### config.mk
export PLATFORM = ihp-sg13g2
export DESIGN_NAME = counter_timer_arbiter
export DESIGN_NICKNAME = d
export VERILOG_FILES = /design/src/rtl/counter_timer_arbiter.sv
export SDC_FILE = /design/constraint.sdc
export NUM_CORES = 1
export LEC_CHECK = 0
export ABC_CLOCK_PERIOD_IN_PS = 1670
export BUFFER_PORTS_ARGS = -buffer_cell sg13g2_buf_2
export CORE_ASPECT_RATIO = 1.4
export CORE_MARGIN = 20
export CORE_UTILIZATION = 44
export DETAILED_ROUTE_END_ITERATION = 12
export GPL_TIMING_DRIVEN = 0
export PLACE_DENSITY_LB_ADDON = 0.1
export SETUP_SLACK_MARGIN = 0.2
export SLEW_MARGIN = 5
export SYNTH_ARGS = -nofsm -noshare
export SYNTH_HDL_FRONTEND = slang
export SYNTH_SLANG_ARGS = --single-unit
### constraint.sdc
create_clock -name clk -period 1.67 [get_ports clk]
set_input_delay 0.167 -clock clk [delete_from_list [all_inputs] [get_ports clk]]
set_output_delay 0.167 -clock clk [all_outputs]
set_load 0.1 [all_outputs]
### src/rtl/counter_timer_arbiter.sv
// -----------------------------------------------------------------------------
// counter_timer_arbiter
//
// Shares one CW-bit interval counter among N_REQ requesters with round-robin
// arbitration. A granted requester gets the counter from 0 for max(dur,1)
// cycles, then a one-cycle done pulse (or an abort pulse if it withdrew its
// request early). The block owns the counter's clear and enable.
//
// Ports
//   clk      in   1          system clock, rising edge
//   rst      in   1          asynchronous, active-low reset
//   req      in   N_REQ      level request, one bit per requester
//   dur      in   N_REQ*CW   per-requester duration, requester i at [i*CW +: CW]
//   gnt      out  N_REQ      one-hot grant, held through RUN and DONE
//   busy     out  1          high in RUN and DONE
//   cnt      out  CW         interval counter value
//   done     out  1          one-cycle completion pulse
//   abort    out  1          one-cycle pulse, interval ended by req withdrawal
//   done_id  out  IW         requester that finished/aborted, valid with done/abort
// -----------------------------------------------------------------------------
module counter_timer_arbiter #(
   parameter  int N_REQ = 4,
   parameter  int CW    = 5,
   localparam int IW    = $clog2(N_REQ)
) (
   input  logic                clk,
   input  logic                rst,
   input  logic [N_REQ-1:0]    req,
   input  logic [N_REQ*CW-1:0] dur,
   output logic [N_REQ-1:0]    gnt,
   output logic                busy,
   output logic [CW-1:0]       cnt,
   output logic                done,
   output logic                abort,
   output logic [IW-1:0]       done_id
);

   typedef enum logic [1:0] {
      IDLE,
      RUN,
      DONE
   } state_t;

   state_t        state;
   logic [IW-1:0] rr_ptr;
   logic [IW-1:0] sel;
   logic [CW-1:0] dlat;

   // Round-robin scan result for the current IDLE cycle
   logic          found;
   logic [IW-1:0] pick;
   logic [IW:0]   scan;
   logic [CW-1:0] pick_dur;

   // Scan req starting at rr_ptr and wrapping past N_REQ-1; the extra bit in
   // scan lets the wrap work for non-power-of-two N_REQ.
   always_comb begin
      // NOTE: every variable gets a default before any conditional assignment,
      // otherwise the paths that skip an assignment infer a latch.
      found    = 1'b0;
      pick     = '0;
      scan     = '0;
      pick_dur = '0;
      for (int k = 0; k < N_REQ; k++) begin
         scan = {1'b0, rr_ptr} + (IW+1)'(k);
         if (scan >= (IW+1)'(N_REQ)) scan = scan - (IW+1)'(N_REQ);
         if (!found && req[scan[IW-1:0]]) begin
            found = 1'b1;
            pick  = scan[IW-1:0];
         end
      end
      for (int i = 0; i < N_REQ; i++) begin
         if (pick == IW'(i)) pick_dur = dur[i*CW +: CW];
      end
   end

   // NOTE: sequential state uses non-blocking assignments only, so every
   // register samples the pre-edge value of every other register.
   always_ff @(posedge clk or negedge rst) begin
      if (!rst) begin
         state   <= IDLE;
         rr_ptr  <= '0;
         sel     <= '0;
         dlat    <= '0;
         gnt     <= '0;
         busy    <= 1'b0;
         cnt     <= '0;
         done    <= 1'b0;
         abort   <= 1'b0;
         done_id <= '0;
      end else begin
         done  <= 1'b0;
         abort <= 1'b0;
         case (state)
            IDLE: begin
               if (found) begin
                  sel   <= pick;
                  // A zero duration still yields a one-cycle interval.
                  dlat  <= (pick_dur == '0) ? CW'(1) : pick_dur;
                  gnt   <= N_REQ'(1) << pick;
                  busy  <= 1'b1;
                  cnt   <= '0;
                  state <= RUN;
               end
            end
            RUN: begin
               // Withdrawal wins over completion; cnt holds on either exit.
               if (!req[sel]) begin
                  abort   <= 1'b1;
                  done_id <= sel;
                  state   <= DONE;
               end else if (cnt == dlat - CW'(1)) begin
                  done    <= 1'b1;
                  done_id <= sel;
                  state   <= DONE;
               end else begin
                  cnt <= cnt + CW'(1);
               end
            end
            DONE: begin
               rr_ptr <= (sel == IW'(N_REQ-1)) ? '0 : sel + IW'(1);
               gnt    <= '0;
               busy   <= 1'b0;
               cnt    <= '0;
               state  <= IDLE;
            end
            default: state <= IDLE;
         endcase
      end
   end

endmodule

==> key figures, run 1 <==
Pwr
  • Leak pwr: 154.3 nW
  • Total Power: 2.677 mW
  • Sequential power share: 0.474
  • Worst VDD drop: 4.776 mV
  • NetSw: 0.9598 mW
  • Pwr/cell area: 904.1 mW/mm^2
  • Sw Ratio: 0.3585
  • Combinational share of power: 0.433
  • Clock share of power: 0.093
  • Cell-internal power: 1.717 mW

Logic synthesis
  • Synth Warn #: 1
  • Seq/Total Area, Yosys: 0.5026
  • Synth Instances: 127
  • #FFs+latches synth: 25
  • Synth Cell Area: 0.002437 mm^2
  • Synth Net Count: 153
  • Mean Syn Cell Area: 19.19 um^2
  • Synth cell types: 24

STA
  • RSZ-0062 raised after global routing: no
  • Final Setup Violations: 0
  • Max-Slew Margin vs Limit: 0.8994
  • Max-fanout violation count: 0
  • Final setup TNS: 0 ps
  • Final Skew: 2.959 ps
  • Fin. max-slew vios: 0
  • Final period util: 0.8329
  • Period minus WS final: 1391 ps
  • Fmax: 718.9 MHz
  • Worst-Margin Slew: 252.1 ps
  • Final hold violation count: 0

CTS
  • CTS Buf Count: 5
  • Clk sink count: 25
  • Worst-case clock buffer depth: 2
  • Skew-Pair Late Insertion Delay: 190 ps
  • Hold Buf Count CTS: 0
  • CTS clk-pin slew, worst paths: 50 ps
  • CTS tree: built
  • H-tree levels: 2
  • Root Driver: buf_4

Routing
  • Drt pass-1 iters: 4
  • Initial drt markers: 71
  • Detail Route Antenna Nets: 0
  • Final WL: 5021 um
  • Vias: 1093
  • Vias per cell: 6.005
  • WL Metal2: 3139 um
  • Metal4 WL: 109 um
  • Drc violations: 0
  • Metal3 WL post-DR: 1772 um
  • WL/cell: 27.59 um

Global routing
  • GRT Overall Usage: 0.05324
  • Vias in the first global route: 1166
  • First-pass GRT wire length: 7516 um
  • Pin count of the biggest net entering global routing: 9
  • Initial antenna violation count: 0
  • Total grt overflow: 0

Layout
  • Nets: 207
  • Design area: 0.002961 mm^2
  • Fin cells: 182
  • Area Growth Syn to Fin: 21.52%
  • Share of layout cells above drive strength 1: 0.3022
  • # diodes: 0

Job
  • Max-cap violations: 0

Place
  • Cell Area, Placed: 0.002843 mm^2
  • GP Congestion: 0.5039
  • Placed cells: 173
  • DP HPWL: 3984 um
  • Port-buffer cells: 39

Floorplanning
  • Die ar.: 0.01318 mm^2
  • Tapcell count: 0
  • Site Rows: 22
  • Starting density of the core: 0.4696
  • Die H: 128.1 um
  • I/O pin count: 40
  • Die W: 102.9 um
  • Core box area: 0.005189 mm^2

Setup path
  • Worst EP arrival: 1460 ps
  • CP endpoint kind: flip-flop
  • Setup Crit Path Kind: reg -> reg
  • CP Launch Type: flip-flop
  • Max incr delay on CP: 260 ps
  • Critical path data required time: 1740 ps
  • Worst path cell trace: mux2_1 -> a221oi_1 -> buf_4 -> mux4_1 -> nor4_2 -> nor2_1 -> a21oi_1
  • Crit path max-delay family: multiplexers
  • CP bufs+invs: 1
  • CP max FO: 7
  • Slowest CP cell: mux4_1

Min path
  • Worst Hold Class: reg -> reg

Status
  • Run status: finished clean
-- cells by family after synthesis --
| logic type | synth area share |
|---|---|
| muxes | 0.1608 |
| AOI/OAI and AO/OA | 0.08783 |
| DFF | 0.5026 |
| and+or+nand+nor | 0.1742 |
| xor gates and xnor gates | 0.03574 |
| buffers and inverters | 0.03872 |
-- worst paths after layout --
check | start | cells after the start | slack [ps] | end
max reg2reg | rr_ptr[1]$_DFFE_PN0P_ | 7 | 280 | dlat[0]$_DFFE_PN0P_
max | rr_ptr[1]$_DFFE_PN0P_ | 7 | 280 | dlat[0]$_DFFE_PN0P_
min in group asynchronous | rst | 3 | 430 | dlat[2]$_DFFE_PN0P_
max in group asynchronous | rst | 3 | 1090 | state[0]$_DFFE_PN0P_
min | gnt[0]$_DFFE_PN0P_ | 2 | 290 | gnt[0]$_DFFE_PN0P_
min reg2reg | gnt[0]$_DFFE_PN0P_ | 2 | 290 | gnt[0]$_DFFE_PN0P_
-- per-stage QoR --
step	hold slack [ps]	utilization	setup slack, ps
floorplan	264.0	-	210.0
global placement	275.8	0.5381	294.4
detailed placement	278.8	0.5479	123.5
CTS	293.0	0.5654	219.7
global route	309.5	0.5706	212.2
finish	290.8	0.5706	279.0
-- power by group through the flow --
stage	Combinational [mW]	Sequential, mW	Clock (mW)
2_1_floorplan	0.575	1.59	0
3_3_place_gp	1.11	1.27	0
3_5_place_dp	1.15	1.28	0
4_1_cts	1.16	1.27	0.253
5_1_grt	1.24	1.29	0.276
6_report	1.16	1.27	0.248
-- metal layers --
metal   track usage  part of all wire  up-vias
Metal5            0                 0        -
Metal4            0             0.022        0
Metal3      0.07049              0.35       23
Metal1            -                 -      583
Metal2       0.1554              0.63      487
-- repair_timing --
item / 4_1_cts / 5_1_grt
gates resized for setup: 1 / 4
pin swaps: 0 / 3
setup buffers: 0 / 1
setup endpoints to repair: 1 / 1
-- layout make-up --
cell class | instances | area, um^2
clock inverter | 3 | 16.33
fill | 294 | 2228
sequential | 25 | 1230
inverter | 8 | 43.55
clock buffer | 5 | 72.58
buffer | 4 | 50.80
multi-input combinational | 90 | 1129
timing repair buffer | 47 | 419.1
-- layout by cell type, fill, tap and decap left out --
| cell type | instances |
|---|---|
| or3_2 | 1 |
| dfrbpq_1 | 22 |
| nor2_1 | 7 |
| a21oi_2 | 2 |
| nor4_1 | 1 |
| a21oi_1 | 5 |
| nor2b_1 | 6 |
| a21o_1 | 1 |
| a22oi_1 | 2 |
| nand2_1 | 9 |
| nor4_2 | 1 |
| o21ai_1 | 10 |
| buf_1 | 8 |
| xor2_1 | 3 |
| nand4_1 | 3 |
| mux2_1 | 9 |
| a221oi_1 | 1 |
| buf_2 | 39 |
| nand2b_1 | 13 |
| nand3_1 | 4 |
| xnor2_1 | 3 |
| dfrbpq_2 | 3 |
| mux4_1 | 6 |
| buf_4 | 9 |
| nor3_1 | 2 |
| and3_1 | 1 |
| inv_1 | 11 |
-- synth_stat cells --
cell,n,area (um^2)
nand2_1,9,65.32
nor4_1,2,21.77
nand2b_1,13,117.9
a21oi_1,5,45.36
xor2_1,3,43.55
and3_1,1,12.70
mux4_1,6,228.6
inv_1,8,43.55
o21ai_1,10,90.72
a22oi_1,2,21.70
buf_1,1,7.258
dfrbpq_1,25,1225
mux2_1,9,163.3
buf_4,3,43.55
nor2b_1,6,54.43
nand4_1,3,32.66
nor3_1,2,18.14
nor2_1,7,50.80
a221oi_1,1,14.52
a21oi_2,2,29.03
a21o_1,1,12.70
xnor2_1,3,43.55
nand3_1,4,36.29
or3_2,1,14.52
-- flip-flops by register name (all words and copies together), names as in the netlist --
register,cells
busy,1
abort,1
rr_ptr,2
sel,2
state,2
done_id,2
gnt,4
cnt,5
done,1
dlat,5
-- worst min-delay path: stages (launching register included) --
cell	delay (ps)
dfrbpq_1	180
nand2_1	40
o21ai_1	40
No activity file was read; power rests on OpenSTA's default activity.
==> inputs of run 2 (changes only) <==
--- a/config.mk
+++ b/config.mk
@@ -5,7 +5,8 @@
 export SDC_FILE = /design/constraint.sdc
 export NUM_CORES = 1
 export LEC_CHECK = 0
-export ABC_CLOCK_PERIOD_IN_PS = 1670
+export ABC_AREA = 1
+export ABC_CLOCK_PERIOD_IN_PS = 1400
 export BUFFER_PORTS_ARGS = -buffer_cell sg13g2_buf_2
 export CORE_ASPECT_RATIO = 1.4
 export CORE_MARGIN = 20
==> constraint.sdc (replaced) <==
create_clock -name clk -period 1.4 [get_ports clk]
set_input_delay 0.14 -clock clk [delete_from_list [all_inputs] [get_ports clk]]
set_output_delay 0.14 -clock clk [all_outputs]
set_load 0.1 [all_outputs]
==> run 2 against run 1 <==
Power increased by 100%. Clock skew about the same. Worst hold slack got worse by 45 ps. Global-route usage increased by 0.69 points. Design area increased by 38%. Clock-buffer cell count unchanged. The flow now finishes with violations (setup timing). Core utilization increased by 8.0 points. Largest power group is now combinational cells. Sequential power increased by 19%. Sequential cell count unchanged. Cell count increased by 77%.
==> key figures, run 2 <==
Status
  • Run status: finished, violations left
  • Failing checks: setup timing

Layout
  • Nets: 348
  • Largest registers: cnt x5, dlat x5, gnt x4
  • Fillers: 353
  • Area Growth Syn to Fin: 37.60%
  • Share of layout cells above drive strength 1: 0.3622
  • Register area: 0.001239 mm^2
  • # diodes: 0
  • Design area: 0.004077 mm^2
  • Final Util: 0.6502
  • Commonest non-fill, non-tap cells in the layout: nand2_1, buf_2, buf_1
  • Area of the multi-input gates: 0.001620 mm^2
  • Most common cell after layout, fill and taps aside: nand2_1

Floorplanning
  • Die ar.: 0.01499 mm^2
  • Die W: 109.4 um
  • Die H: 137.1 um
  • I/O pin count: 40
  • Site Rows: 24
  • Starting density of the core: 0.4725
  • Core box area: 0.006271 mm^2
  • Tapcell count: 0

STA
  • Final hold violation count: 0
  • Final WS setup: -173.0 ps
  • Worst-Margin Slew: 237.6 ps
  • Fmax: 635.7 MHz
  • Final period util: 1.124
  • Max-fanout violation count: 0
  • Fin. max-slew vios: 0
  • RSZ-0062 raised after global routing: yes
  • Final Skew: 3.003 ps
  • Final Setup Violations: 10
  • Period minus WS final: 1573 ps
  • Max-Slew Margin vs Limit: 0.9053
  • Final setup TNS: -868.0 ps

Min path
  • Worst hold path depth: 5
  • Hold Startpoint: req[2]
  • Worst Hold Class: in -> reg
  • Hold EP: done$_DFF_PN0_

Pwr
  • Total Power: 5.438 mW
  • Pwr/cell area: 1334 mW/mm^2
  • Worst VDD drop: 20.42 mV
  • Leak pwr: 160.5 nW

Global routing
  • Vias in the first global route: 1683
  • Total grt overflow: 0
  • GRT Overall Usage: 0.06012
  • Pin count of the biggest net entering global routing: 9
  • First-pass GRT wire length: 10220 um
  • Initial antenna violation count: 0

Setup path
  • Slowest CP cell: dfrbpq_2
  • Worst path cell trace: buf_8 -> buf_16 -> xnor2_1 -> buf_1 -> nand2_2 -> nand3_1 -> nand3_1 -> nand2_2 -> buf_8 -> buf_8 -> nand3_1 -> nand2_1 -> nor2_2 -> nand2_2 -> nor2_2 -> nor2b_2 -> nor2b_2
  • Critical path data required time: 1480 ps
  • CP Launch Type: flip-flop
  • Setup Crit Path Kind: reg -> reg
  • CP endpoint kind: flip-flop
  • Worst Reg-to-Reg Cells: 17
  • Worst r2r src: rr_ptr[0]$_DFFE_PN0P_
  • RR Endpoint: dlat[0]$_DFFE_PN0P_
  • Worst EP arrival: 1660 ps
  • CP max FO: 8
  • Max incr delay on CP: 220 ps
  • Flop2flop setup slack: -170 ps

Logic synthesis
  • Seq/Total Area, Yosys: 0.4134
  • Synth Net Count: 255
  • Synth Instances: 229
  • Synth Cell Area: 0.002963 mm^2
  • Most common cell in the synthesized netlist: nand2_1
  • Mean Syn Cell Area: 12.94 um^2
  • Top post-synthesis cells by count: nand2_1, inv_1, dfrbpq_1, nand3_1, nor2_1
  • Synth top area cells: dfrbpq_1, nand2_1, nand3_1
  • Synth Warn #: 1
  • Primary FF master, synth: dfrbpq_1
  • Synth cell types: 23
  • Cell taking the most area after synthesis: dfrbpq_1
  • #FFs+latches synth: 25
  • Top-area cell type share of the netlist area: 0.4134

CTS
  • CTS clk-pin slew, worst paths: 50 ps
  • CTS tree: built
  • Skew-Pair Late Insertion Delay: 200 ps
  • CTS Buf Count: 5
  • Worst-case clock buffer depth: 2
  • Clk sink count: 25
  • Root Driver: buf_4
  • H-tree levels: 2

Place
  • Port-buffer cells: 39
  • Cell Area, Placed: 0.003447 mm^2
  • DP HPWL: 4719 um
  • GP Congestion: 0.5212
  • Place WS: -410.1 ps

Routing
  • Initial drt markers: 64
  • Drt pass-1 iters: 4
  • Vias per cell: 5.124
  • Detail Route Antenna Nets: 0
  • Drc violations: 0
  • Final WL: 6382 um
  • WL/cell: 19.76 um
  • Vias: 1655

Job
  • Max-cap violations: 0
run 2: cells by family (layout without fill, tap and decap cells):
kind of cell	Yosys count	count (layout)	share of synthesized area
AOI/OAI and AO/OA	27	27	0.08572
buffers and inverters	33	127	0.08083
DFF	25	25	0.4134
muxes	1	1	0.006124
xor gates and xnor gates	10	10	0.04899
and+or+nand+nor	133	133	0.3650
run 2: area by class of cell:
class	count	share of cell area
Inverter	27	0.03872
Timing Repair Buffer	86	0.2132
Sequential cell	25	0.3040
Multi-Input combinational cell	171	0.3974
Clock inverter	3	0.004005
Buffer	6	0.02492
Clock buffer	5	0.01780
run 2: how the worst max path moves through the flow:
| stage | from | end | slack, ps | depth (start not counted) |
|---|---|---|---|---|
| 2_1_floorplan | cnt[1]$_DFFE_PN0P_ | cnt[1]$_DFFE_PN0P_ | 120 | 11 |
| 3_3_place_gp | rr_ptr[0]$_DFFE_PN0P_ | cnt[1]$_DFFE_PN0P_ | -140 | 14 |
| 3_5_place_dp | rr_ptr[0]$_DFFE_PN0P_ | dlat[0]$_DFFE_PN0P_ | -410 | 15 |
| 4_1_cts | rr_ptr[0]$_DFFE_PN0P_ | dlat[0]$_DFFE_PN0P_ | -190 | 18 |
| 5_1_grt | rr_ptr[0]$_DFFE_PN0P_ | dlat[0]$_DFFE_PN0P_ | -300 | 16 |
| 6_report | rr_ptr[0]$_DFFE_PN0P_ | dlat[0]$_DFFE_PN0P_ | -170 | 17 |
run 2: timing repair:
item | 4_1_cts | 5_1_grt
setup buffers | 32 | 5
endpoints found under the setup margin | 21 | 20
pin swaps | 31 | 20
resized for setup | 36 | 16
hold endpoints to repair | 0 | 0
hold buffers | 0 | 0
gates cloned | 0 | 0
run 2: worst max-delay path, delay by kind of cell, from the launching register on:
kind	cells	cell delay (ps)
and+or+nand+nor	11	700
buffers and inverters	5	430
DFF	1	220
xor gates and xnor gates	1	120
run 2: layer usage:
layer   wire, um  GRT usage  vias to the layer above
Metal5         0          0                        -
Metal4       113          0                        0
Metal3      2671    0.09115                       18
Metal2      3597     0.1576                      700
Metal1         -          -                      937
run 2: stage by stage:
stage                     std cells  hold WS (ps)
after global routing            323         268.9
final                           323         246.0
after floorplan                 229         237.0
after detailed placement        278         291.3
after global placement          268         285.6
after CTS                       318         235.1
run 2: report_power, final:
part	total (mW)	internal, mW	switching, mW
combinational	3.63	1.64	1.98
sequential	1.51	1.39	0.120
clock	0.300	0.139	0.161
==> inputs of run 3 (changes only) <==
--- a/config.mk
+++ b/config.mk
@@ -12,7 +12,6 @@
 export CORE_MARGIN = 20
 export CORE_UTILIZATION = 44
 export DETAILED_ROUTE_END_ITERATION = 12
-export GPL_TIMING_DRIVEN = 0
 export PLACE_DENSITY_LB_ADDON = 0.1
 export SETUP_SLACK_MARGIN = 0.2
 export SLEW_MARGIN = 5
==> run 3 against run 2 <==
The flow still finishes with violations (setup timing). Sequential share of layout area grew 1.6 points. Sequential cell count is the same. Setup slack gained 160 ps. Power shrank 10%. Design area shrank 5.1%. Core utilization shrank 3.3 points. Highest routed layer unchanged.
==> key figures, run 3 (same netlist as run 2, synthesis figures left out) <==
STA
  • Fmax: 705.7 MHz
  • Final Skew: 4.528 ps
  • Hold_ws: 167.6 ps
  • Final hold violation count: 0
  • Worst-Margin Slew: 225.7 ps
  • RSZ-0062 raised after global routing: yes
  • Max-Slew Margin vs Limit: 0.9100
  • Period minus WS final: 1417 ps
  • Max-fanout violation count: 0
  • Fin. max-slew vios: 0
  • Final WS setup: -16.94 ps
  • Final period util: 1.012
  • Final Setup Violations: 2

Layout
  • # diodes: 0
  • Area Growth Syn to Fin: 30.56%
  • Most common cell after layout, fill and taps aside: nand2_1
  • Share of layout cells above drive strength 1: 0.3302
  • Fillers: 374
  • Nets: 343
  • Register area: 0.001239 mm^2
  • Area of the multi-input gates: 0.001591 mm^2
  • Commonest non-fill, non-tap cells in the layout: nand2_1, buf_2, buf_1
  • Final Util: 0.6169
  • Largest registers: cnt x5, dlat x5, gnt x4

Routing
  • Drc violations: 0
  • Detail Route Antenna Nets: 0
  • Initial drt markers: 107
  • Metal4 WL: 165 um
  • Vias: 1663
  • WL Metal2: 3370 um
  • Final WL: 6058 um
  • WL/cell: 19.05 um
  • Metal3 WL post-DR: 2522 um
  • Drt pass-1 iters: 4
  • Vias per cell: 5.230

Floorplanning
  • Tapcell count: 0
  • Die ar.: 0.01499 mm^2
  • Starting density of the core: 0.4725
  • Die H: 137.1 um
  • Site Rows: 24
  • I/O pin count: 40
  • Die W: 109.4 um
  • Core box area: 0.006271 mm^2

Global routing
  • GRT Overall Usage: 0.05735
  • First-pass GRT wire length: 9770 um
  • Vias in the first global route: 1643
  • Total grt overflow: 0
  • Initial antenna violation count: 0
  • Pin count of the biggest net entering global routing: 9

Status
  • Run status: finished, violations left
  • Failing checks: setup timing

Setup path
  • CP max FO: 7
  • Setup Crit Path Kind: reg -> reg
  • RR Endpoint: dlat[0]$_DFFE_PN0P_
  • Critical path data required time: 1480 ps
  • Worst Reg-to-Reg Cells: 14
  • CP Launch Type: flip-flop
  • Worst r2r src: rr_ptr[0]$_DFFE_PN0P_
  • Flop2flop setup slack: -20 ps
  • CP endpoint kind: flip-flop
  • Worst EP arrival: 1500 ps

Place
  • Port-buffer cells: 39
  • Place WS: -46.21 ps
  • DP HPWL: 4947 um
  • GP Congestion: 0.5279

CTS
  • Worst-case clock buffer depth: 2
  • CTS Buf Count: 5
  • Skew-Pair Late Insertion Delay: 200 ps
  • CTS clk-pin slew, worst paths: 50 ps
  • Root Driver: buf_4
  • CTS tree: built
  • Clk sink count: 25
  • H-tree levels: 2

Min path
  • Worst Hold Class: in -> async

Pwr
  • Worst VDD drop: 16.52 mV
  • Leak pwr: 167.0 nW
  • Total Power: 4.875 mW
  • Pwr/cell area: 1260 mW/mm^2

Job
  • Max-cap violations: 0
run 3: cell types whose count changed in the layout (fill, tap and decap cells not counted), sizes merged:
cell / change
buf: -5
run 3: where the power goes:
group / switching [mW] / total [mW] / internal (mW)
clock: 0.154 / 0.292 / 0.138
sequential: 0.137 / 1.53 / 1.39
combinational: 1.82 / 3.05 / 1.24
run 3: cell type report:
| class | count | share of cell area |
|---|---|---|
| Clock inverter | 3 | 0.004221 |
| Sequential cell | 25 | 0.3204 |
| Clock buffer | 5 | 0.01876 |
| Timing Repair Buffer | 87 | 0.2059 |
| Multi-Input combinational cell | 171 | 0.4114 |
| Inverter | 27 | 0.03940 |
run 3: repair_timing:
action / CTS / global route
hold buffers: 0 / 0
endpoints found under the setup margin: 20 / 21
pin swaps: 13 / 12
setup buffers: 7 / 5
resized for setup: 17 / 10
run 3: worst max-delay path by stage:
stage / slack [ps] / endpoint / from / cells after the start
floorplan: 120 / cnt[1]$_DFFE_PN0P_ / cnt[1]$_DFFE_PN0P_ / 11
global placement: -40 / dlat[0]$_DFFE_PN0P_ / rr_ptr[0]$_DFFE_PN0P_ / 15
detailed placement: -50 / dlat[0]$_DFFE_PN0P_ / rr_ptr[0]$_DFFE_PN0P_ / 15
CTS: -20 / dlat[0]$_DFFE_PN0P_ / rr_ptr[0]$_DFFE_PN0P_ / 15
global route: -180 / dlat[2]$_DFFE_PN0P_ / rr_ptr[0]$_DFFE_PN0P_ / 12
finish: -20 / dlat[0]$_DFFE_PN0P_ / rr_ptr[0]$_DFFE_PN0P_ / 14
run 3: layer usage:
metal,up-vias,part of all wire,track usage
Metal5,-,0,0
Metal2,710,0.56,0.1551
Metal4,0,0.027,0
Metal1,928,-,-
Metal3,25,0.42,0.08335
run 3: through the flow:
step,TNS (ps),instances,area [um^2]
after floorplan,0,229,3021
after global placement,-39.10,298,3573
after detailed placement,-78.30,298,3573
after CTS,-20.09,313,3785
after global routing,-818.7,318,3868
final,-17.72,318,3868
run 3: worst max-delay path: stages (launching register included):
cell and delay [ps]:
dfrbpq_2 230, buf_2 100, xor2_1 150, nor2_2 60, nor2_2 70, nand3_1 110, nor2b_2 130, buf_8 80
nand3_1 40, nand2_1 70, nor2_2 70, nand2_2 60, nor2_2 70, nor2b_2 40, nor2b_2 40
